--- config.mk ---
export PLATFORM = asap7
export DESIGN_NAME = mux_rr_n1
export DESIGN_NICKNAME = d
export VERILOG_FILES = /design/src/rtl/mux_rr_n1.sv
export SDC_FILE = /design/constraint.sdc
export NUM_CORES = 1
export LEC_CHECK = 0
export BUFFER_PORTS_ARGS = -buffer_cell BUFx3_ASAP7_75t_R
export CAP_MARGIN = 20
export CELL_PAD_IN_SITES_DETAIL_PLACEMENT = 0
export CELL_PAD_IN_SITES_GLOBAL_PLACEMENT = 1
export CORE_ASPECT_RATIO = 0.75
export CORE_UTILIZATION = 32
export CORNER = WC
export CTS_CLUSTER_SIZE = 28
export DETAILED_ROUTE_END_ITERATION = 12
export PLACE_DENSITY_LB_ADDON = 0.25
export SLEW_MARGIN = 20
export SYNTH_ARGS = -nofsm -noshare
export SYNTH_HDL_FRONTEND = slang
export SYNTH_SLANG_ARGS = --single-unit
--- constraint.sdc ---
# times in ps, capacitances in fF
create_clock -name clk -period 770 [get_ports clk]
set_input_delay 115.5 -clock clk [delete_from_list [all_inputs] [get_ports clk]]
set_output_delay 115.5 -clock clk [all_outputs]
set_load 1 [all_outputs]
--- src/rtl/mux_rr_n1.sv ---
// N:1 registered multiplexer with per-channel valid/ready, fixed-select or
// round-robin arbitration, and a one-word output register with backpressure.
module mux_rr_n1 #(
    parameter int WIDTH    = 2,
    parameter int CHANNELS = 4,
    parameter int SEL_W    = 2
) (
    input  logic                      clk,
    input  logic                      reset_L,
    input  logic                      mode,
    input  logic [SEL_W-1:0]          selector,
    input  logic [CHANNELS-1:0]       valid_in,
    input  logic [CHANNELS*WIDTH-1:0] data_in,
    output logic [CHANNELS-1:0]       ready_in,
    output logic [WIDTH-1:0]          data_out,
    output logic                      valid_out,
    output logic [SEL_W-1:0]          sel_out,
    input  logic                      ready_out
);

    logic [WIDTH-1:0] data_q, data_d;
    logic [SEL_W-1:0] sel_q, sel_d;
    logic             valid_q, valid_d;
    logic [SEL_W-1:0] last_grant_q, last_grant_d;

    logic             load_en;
    logic             grant_vld;
    logic [SEL_W-1:0] grant_idx;
    logic [WIDTH-1:0] grant_data;
    logic             xfer;
    int               idx;

    assign load_en = !valid_q || ready_out;

    // Round-robin search starts just past the last granted channel and wraps.
    always_comb begin
        grant_vld = 1'b0;
        grant_idx = '0;
        idx       = 0;
        if (!mode) begin
            if (int'(selector) < CHANNELS) begin
                grant_vld = 1'b1;
                grant_idx = selector;
            end
        end else begin
            for (int k = 1; k <= CHANNELS; k++) begin
                idx = (int'(last_grant_q) + k) % CHANNELS;
                if (!grant_vld && valid_in[idx]) begin
                    grant_vld = 1'b1;
                    grant_idx = SEL_W'(idx);
                end
            end
        end
    end

    always_comb begin
        ready_in   = '0;
        grant_data = '0;
        for (int i = 0; i < CHANNELS; i++) begin
            if (grant_idx == SEL_W'(i)) begin
                grant_data  = data_in[i*WIDTH +: WIDTH];
                ready_in[i] = reset_L && load_en && grant_vld;
            end
        end
    end

    assign xfer = |(valid_in & ready_in);

    always_comb begin
        data_d       = data_q;
        sel_d        = sel_q;
        valid_d      = valid_q;
        last_grant_d = last_grant_q;
        if (xfer) begin
            data_d  = grant_data;
            sel_d   = grant_idx;
            valid_d = 1'b1;
            if (mode) begin
                last_grant_d = grant_idx;
            end
        end else if (ready_out) begin
            valid_d = 1'b0;
        end
    end

    always_ff @(posedge clk) begin
        if (!reset_L) begin
            data_q       <= '0;
            sel_q        <= '0;
            valid_q      <= 1'b0;
            last_grant_q <= SEL_W'(CHANNELS - 1);
        end else begin
            data_q       <= data_d;
            sel_q        <= sel_d;
            valid_q      <= valid_d;
            last_grant_q <= last_grant_d;
        end
    end

    assign data_out  = data_q;
    assign sel_out   = sel_q;
    assign valid_out = valid_q;

endmodule

==> metrics.cfg, run 1 <==
[placed_design]
portBuffers = 26
dpl.hpwl_microns = 222
dp_cells = 170
routabilityCongestion = 0.484

[floorplanning]
ios = 27
dieArea_sq_um = 68.2
die-width_microns = 9.21
coreArea_sq_um = 36.6
num_rows = 19
die_y_microns = 7.41
initial_core_util_pct = 34.1

[cts]
clockBufferDepth = 2
cts_buffers = 3
htree_levels = 1
cts_sinks = 7
cts_setup_buffers = 0
clkSlewWorstSetupHoldPaths_ps = 25
cts_root_buf = BUFx2
cts_tree = done
cts_resized = 0
ctsHoldBuffers = 0
clock_latency_ps = 55

[sta]
maxSlewViolCount = 0
clock.fmax_mhz = 1570
finalCritPeriodShare_pct = 82.6
finClkSkew_ps = 2.16
rsz0062_at_grt = no
fin_crit_ps = 636
slew_headroom_pct = 43.3
fin_setup_tns_ps = 0
finalHoldViolations = 0
setup_viol = 0
tightest_slew_ps = 181

[worst_setup_path]
rr_worst_depth = 8
end_kind = primary output
crit_family = flip-flops
critPathKind = flop to primary output
cp_max_fo = 15
r2r-end = data_out[0]$_SDFFE_PN0P_
crit_path_max_incr_delay_ps = 154
reg2reg_slack_ps = 185
arrival_ps = 521
cp.depth = 7
r2r_start = last_grant_q[1]$_SDFFE_PN1P_
cp_slowest_cell = DFFHQNx1
path_cells = INVx1 > OR5x1 > OA211x2 > OA21x2 > OA21x2 > AND2x2 > BUFx3
crit_start = last_grant_q[1]$_SDFFE_PN1P_
cp_common_cell = OA21x2
cp-endpoint = ready_in[0]
critPathRequiredTime_ps = 655
cp-start-kind = flop
worst-path-buf-inv = 2

[pwr]
p_per_area_mw_per_mm2 = 2390
vdd_ir_drop_max_uv = 469
leakagePower_nw = 181

[global_route]
grt_use_total_pct = 5.35
grt_pass1_wl_microns = 461
grt_pass1_vias = 1057
grt_overflow = 0
grt_max_degree = 16

[drt]
drcViolationCount = 0
viasPerCell = 6.07
postRouteAntennaNets = 0
finalWirelength_microns = 275
routedWlPerCell_microns = 1.58
drtPass1Iterations = 3
vias = 1056
initialDrtViolationCount = 43

[final_layout]
nFillCells = 211
fin_nets = 155
multi_input_area_sq_um = 8.82
seqCellArea_sq_um = 2.04
instances_no_fill = 174
antenna_cells = 0
area_growth_pct = 22.1
drive_gt1_share_pct = 47.8

[yosys]
synthCells = 114
synth-main-ff-cell = DFFHQNx1
avgSynthCellArea_sq_um = 0.109
ys_async_sr_fraction_pct = 0
synth_warnings = 1
yosysSeqAreaShare_pct = 16.4
syn_area_sq_um = 12.5
synth_cell_type_count = 30
synth_fp_nets = 132
synth_seq_cells = 7

[run]
maxCapViolations = 0

[worst_hold_path]
hold_class = flop to flop

[status]
status = finished clean

## cells in the mapped netlist (2+ instances only)
library cell  count  share of area [%]
AND2x2           11                7.7
AND3x1            2                1.4
AO21x1           16                 11
AOI21x1           4                3.7
BUFx4f            4                3.7
BUFx6f            2                2.3
DFFHQNx1          7                 16
INVx1            12                4.2
NAND2x1           7                4.9
NOR2x1            6                4.2
OA211x2           8                7.5
OA21x2            7                5.7
OA31x2            2                3.5
OAI21x1           2                1.9
OR2x2             3                2.1
OR3x1             6                4.2
OR4x1             2                1.6
## area by class of cell
class	instances	area share [%]
multi-input combinational	85	58.0
timing repair buffer	26	14.9
sequential	7	13.4
tap	38	7.28
inverter	14	4.50
clock buffer	4	1.92
## worst min-delay path by stage
stage | end | from | cells past startpoint
floorplan | sel_out[1]$_SDFFE_PN0P_ | sel_out[1]$_SDFFE_PN0P_ | 1
global placement | sel_out[1]$_SDFFE_PN0P_ | sel_out[1]$_SDFFE_PN0P_ | 1
detailed placement | sel_out[1]$_SDFFE_PN0P_ | sel_out[1]$_SDFFE_PN0P_ | 1
CTS | sel_out[1]$_SDFFE_PN0P_ | sel_out[1]$_SDFFE_PN0P_ | 1
global route | sel_out[1]$_SDFFE_PN0P_ | sel_out[1]$_SDFFE_PN0P_ | 1
finish | sel_out[1]$_SDFFE_PN0P_ | sel_out[1]$_SDFFE_PN0P_ | 1
## per-stage QoR
step / setup WS (ps) / utilization [%] / cell area (sq um) / hold WS, ps / total power (W)
final: 134 / 41.6 / 15.2 / 84.6 / 0.0000364
after global routing: 115 / 41.6 / 15.2 / 88.5 / 0.0000380
after CTS: 133 / 41.6 / 15.2 / 86.5 / 0.0000366
after detailed placement: 184 / 40.8 / 14.9 / 86.1 / 0.0000294
after global placement: 189 / 40.8 / 14.9 / 85.5 / 0.0000294
after floorplan: 242 / - / 12.5 / 81.0 / 0.0000259
## report_power, final
group / internal (W) / total [W] / switching (W) / leakage, nW
sequential: 0.0000101 / 0.0000113 / 0.00000118 / 20.1
clock: 0.00000407 / 0.00000736 / 0.00000329 / 3.77
combinational: 0.00000969 / 0.0000177 / 0.00000787 / 157
total: 0.0000239 / 0.0000364 / 0.0000123 / 181
## kinds of logic (layout without fill, tap and decap cells)
group / after synthesis / after routing / share of synthesized area, %
compound gates: 46 / 46 / 42.8
buf+inv: 22 / 44 / 12.9
simple gates: 39 / 39 / 28.0
flops: 7 / 7 / 16.4
## placed cells by master (no fill, tap or decap)
| cell type | instances |
|---|---|
| OR2x2 | 3 |
| OA21x2 | 7 |
| OA211x2 | 8 |
| BUFx3 | 26 |
| OR3x1 | 6 |
| DFFHQNx1 | 7 |
| OAI21x1 | 2 |
| AO22x1 | 1 |
| AO211x2 | 1 |
| NOR2x1 | 6 |
| AOI21x1 | 4 |
| INVx1 | 12 |
| OA31x2 | 2 |
| INVx5 | 1 |
| OR4x1 | 2 |
| AO22x2 | 1 |
| OR5x1 | 1 |
| AND3x1 | 2 |
| AO32x1 | 1 |
| NAND2x1 | 7 |
| INVx2 | 1 |
| AOI221x1 | 1 |
| AO21x1 | 16 |
| AOI22x1 | 1 |
| AOI211x1 | 1 |
| BUFx2 | 4 |
| AND2x2 | 11 |
| AND4x1 | 1 |
## sequential cells by signal, indices dropped and copies added, names as in the netlist
name,cells
data_out,2
sel_out,2
valid_out,1
last_grant_q,2
## layer usage
metal,GRT usage [%],vias up,routed length [microns],share of wire [%]
M1,-,445,-,-
M2,12.1,536,122,44
M3,10.2,57,119,43
M4,2.24,18,20,7.3
M5,1.49,0,13,4.7
M6,0,0,0,0
M7,0,-,0,0
Power figures use the tool's default switching activity.
==> inputs of run 2 (changes only) <==
==> constraint.sdc (replaced) <==
# times in ps, capacitances in fF
create_clock -name clk -period 590 [get_ports clk]
set_input_delay 88.5 -clock clk [delete_from_list [all_inputs] [get_ports clk]]
set_output_delay 88.5 -clock clk [all_outputs]
set_load 1 [all_outputs]
==> metrics.cfg, run 2 (synthesis gave the netlist of run 1 again) <==
[cts]
cts_buffers = 3  ; unchanged
clkSlewWorstSetupHoldPaths_ps = 24  ; about the same
clock_latency_ps = 55  ; about the same
cts_sinks = 7  ; unchanged
htree_levels = 1  ; unchanged
clockBufferDepth = 2  ; unchanged
cts_resized = 0  ; unchanged
ctsHoldBuffers = 0  ; unchanged
cts_setup_buffers = 0  ; unchanged
cts_root_buf = BUFx2
cts_tree = done

[worst_setup_path]
cp-start-kind = flop
crit_start = last_grant_q[0]$_SDFFE_PN1P_
critPathRequiredTime_ps = 501  ; -153 ps
reg2reg_slack_ps = 48  ; -137 ps
arrival_ps = 483  ; -38 ps
critPathKind = flop to primary output
end_kind = primary output
r2r-end = data_out[0]$_SDFFE_PN0P_
rr_worst_depth = 8  ; unchanged
r2r_start = last_grant_q[1]$_SDFFE_PN1P_
cp_max_fo = 10  ; -5

[sta]
tightest_slew_ps = 125  ; -56.4 ps
fin_setup_tns_ps = 0  ; unchanged
fin_crit_ps = 571
final.setup.worst_slack_ps = 18.6  ; -115 ps
finalHoldViolations = 0  ; unchanged
setup_viol = 0  ; unchanged
rsz0062_at_grt = no
finalCritPeriodShare_pct = 96.8
maxSlewViolCount = 0  ; unchanged
slew_headroom_pct = 61.0  ; +18 points
finClkSkew_ps = 2.41  ; +0.251 ps
clock.fmax_mhz = 1750

[worst_hold_path]
whs_path_depth = 2  ; +1
worstHoldEndpoint = data_out[0]$_SDFFE_PN0P_
hp-start = reset_L
hold_class = input pin to flop

[pwr]
p_per_area_mw_per_mm2 = 3100  ; +30%
leakagePower_nw = 185  ; +2.3%
vdd_ir_drop_max_uv = 683  ; +46%

[final_layout]
antenna_cells = 0  ; unchanged
final_cell_mix = BUFx3, AO21x1, INVx1
layout_commonest_cell = BUFx3
area_growth_pct = 23.3
instances_no_fill = 176  ; +1.1%
drive_gt1_share_pct = 48.6  ; +0.76 points
stdcell_area_sq_um = 15.4  ; +0.96%
nFillCells = 215  ; +1.9%
fin_nets = 157  ; +1.3%

[floorplanning]
die-width_microns = 9.21  ; unchanged
initial_core_util_pct = 34.1  ; unchanged
num_rows = 19  ; unchanged
die_y_microns = 7.41  ; unchanged
ios = 27  ; unchanged
coreArea_sq_um = 36.6  ; unchanged
dieArea_sq_um = 68.2  ; unchanged

[drt]
initialDrtViolationCount = 20  ; -53%
postRouteAntennaNets = 0  ; unchanged
vias = 1093  ; +3.5%
routedWlPerCell_microns = 1.56  ; -1.1%
viasPerCell = 6.21  ; +2.3%
drtPass1Iterations = 2  ; -1
drcViolationCount = 0  ; unchanged
finalWirelength_microns = 275  ; unchanged

[placed_design]
portBuffers = 26  ; unchanged
dpl.hpwl_microns = 227  ; +2.1%
dp_cells = 172  ; +1.2%
place_ws_ps = 50.8  ; -134 ps
routabilityCongestion = 0.481  ; -0.74%
dpl-instance-area_sq_um = 15.1  ; +0.98%

[global_route]
grt_pass1_vias = 1080  ; +2.2%
grt_pass1_wl_microns = 462  ; +0.22%
grt_overflow = 0  ; unchanged
grt_use_total_pct = 5.41  ; +0.065 points
grt_max_degree = 11  ; -5

[run]
maxCapViolations = 0  ; unchanged

[status]
status = finished clean

[run 2: cell types whose count changed in the layout (fill, tap and decap cells not counted)]
cell | previous run | this run
BUFx2 | 4 | 6
[run 2: routing by layer]
| layer | GRT usage, % | vias to the layer above | wire [microns] | share of wire (%) |
|---|---|---|---|---|
| M7 | 0 | - | 0 | 0 |
| M6 | 0 | 0 | 0 | 0 |
| M5 | 1.62 | 0 | 12 | 4.4 |
| M4 | 2.42 | 18 | 21 | 7.6 |
| M3 | 10.8 | 51 | 125 | 45 |
| M2 | 11.5 | 575 | 116 | 42 |
| M1 | - | 449 | - | - |
[run 2: layout make-up]
cell class	count	area [sq um]	share of cell area, %
clock buffer	4	0.292	1.90
inverter	14	0.685	4.46
multi-input combinational	85	8.82	57.4
sequential	7	2.04	13.3
tap	38	1.11	7.21
timing repair buffer	28	2.42	15.7
[run 2: worst max-delay path by stage]
stage | endpoint | slack, ps | depth (start not counted)
final | ready_in[0] | 19 | 7
after global routing | ready_in[0] | 0.5 | 7
after CTS | ready_in[0] | 19 | 7
after detailed placement | data_out[0]$_SDFFE_PN0P_ | 51 | 8
after global placement | data_out[1]$_SDFFE_PN0P_ | 54 | 8
after floorplan | sel_out[0]$_SDFFE_PN0P_ | 78 | 10
[run 2: power breakdown]
| group | internal, W | total (W) | switching [W] |
|---|---|---|---|
| registers | 0.0000132 | 0.0000145 | 0.00000130 |
| clock network | 0.00000530 | 0.00000959 | 0.00000428 |
| logic | 0.0000128 | 0.0000235 | 0.0000106 |
| total | 0.0000313 | 0.0000476 | 0.0000162 |
[run 2: stage by stage]
step,utilization (%),total power (W),hold WS [ps]
2_1_floorplan,-,0.0000338,81.0
3_3_place_gp,41.2,0.0000385,86.6
3_5_place_dp,41.2,0.0000385,85.5
4_1_cts,42.0,0.0000478,66.7
5_1_grt,42.0,0.0000498,64.4
6_report,42.0,0.0000476,66.3
[run 2: critical path, stage by stage, from the launching register on]
cell and delay, ps:
DFFHQNx1 128, INVx1 45, OR3x1 58, AO21x1 33, AO32x1 59, OA21x2 42, AND2x2 33, BUFx3 27
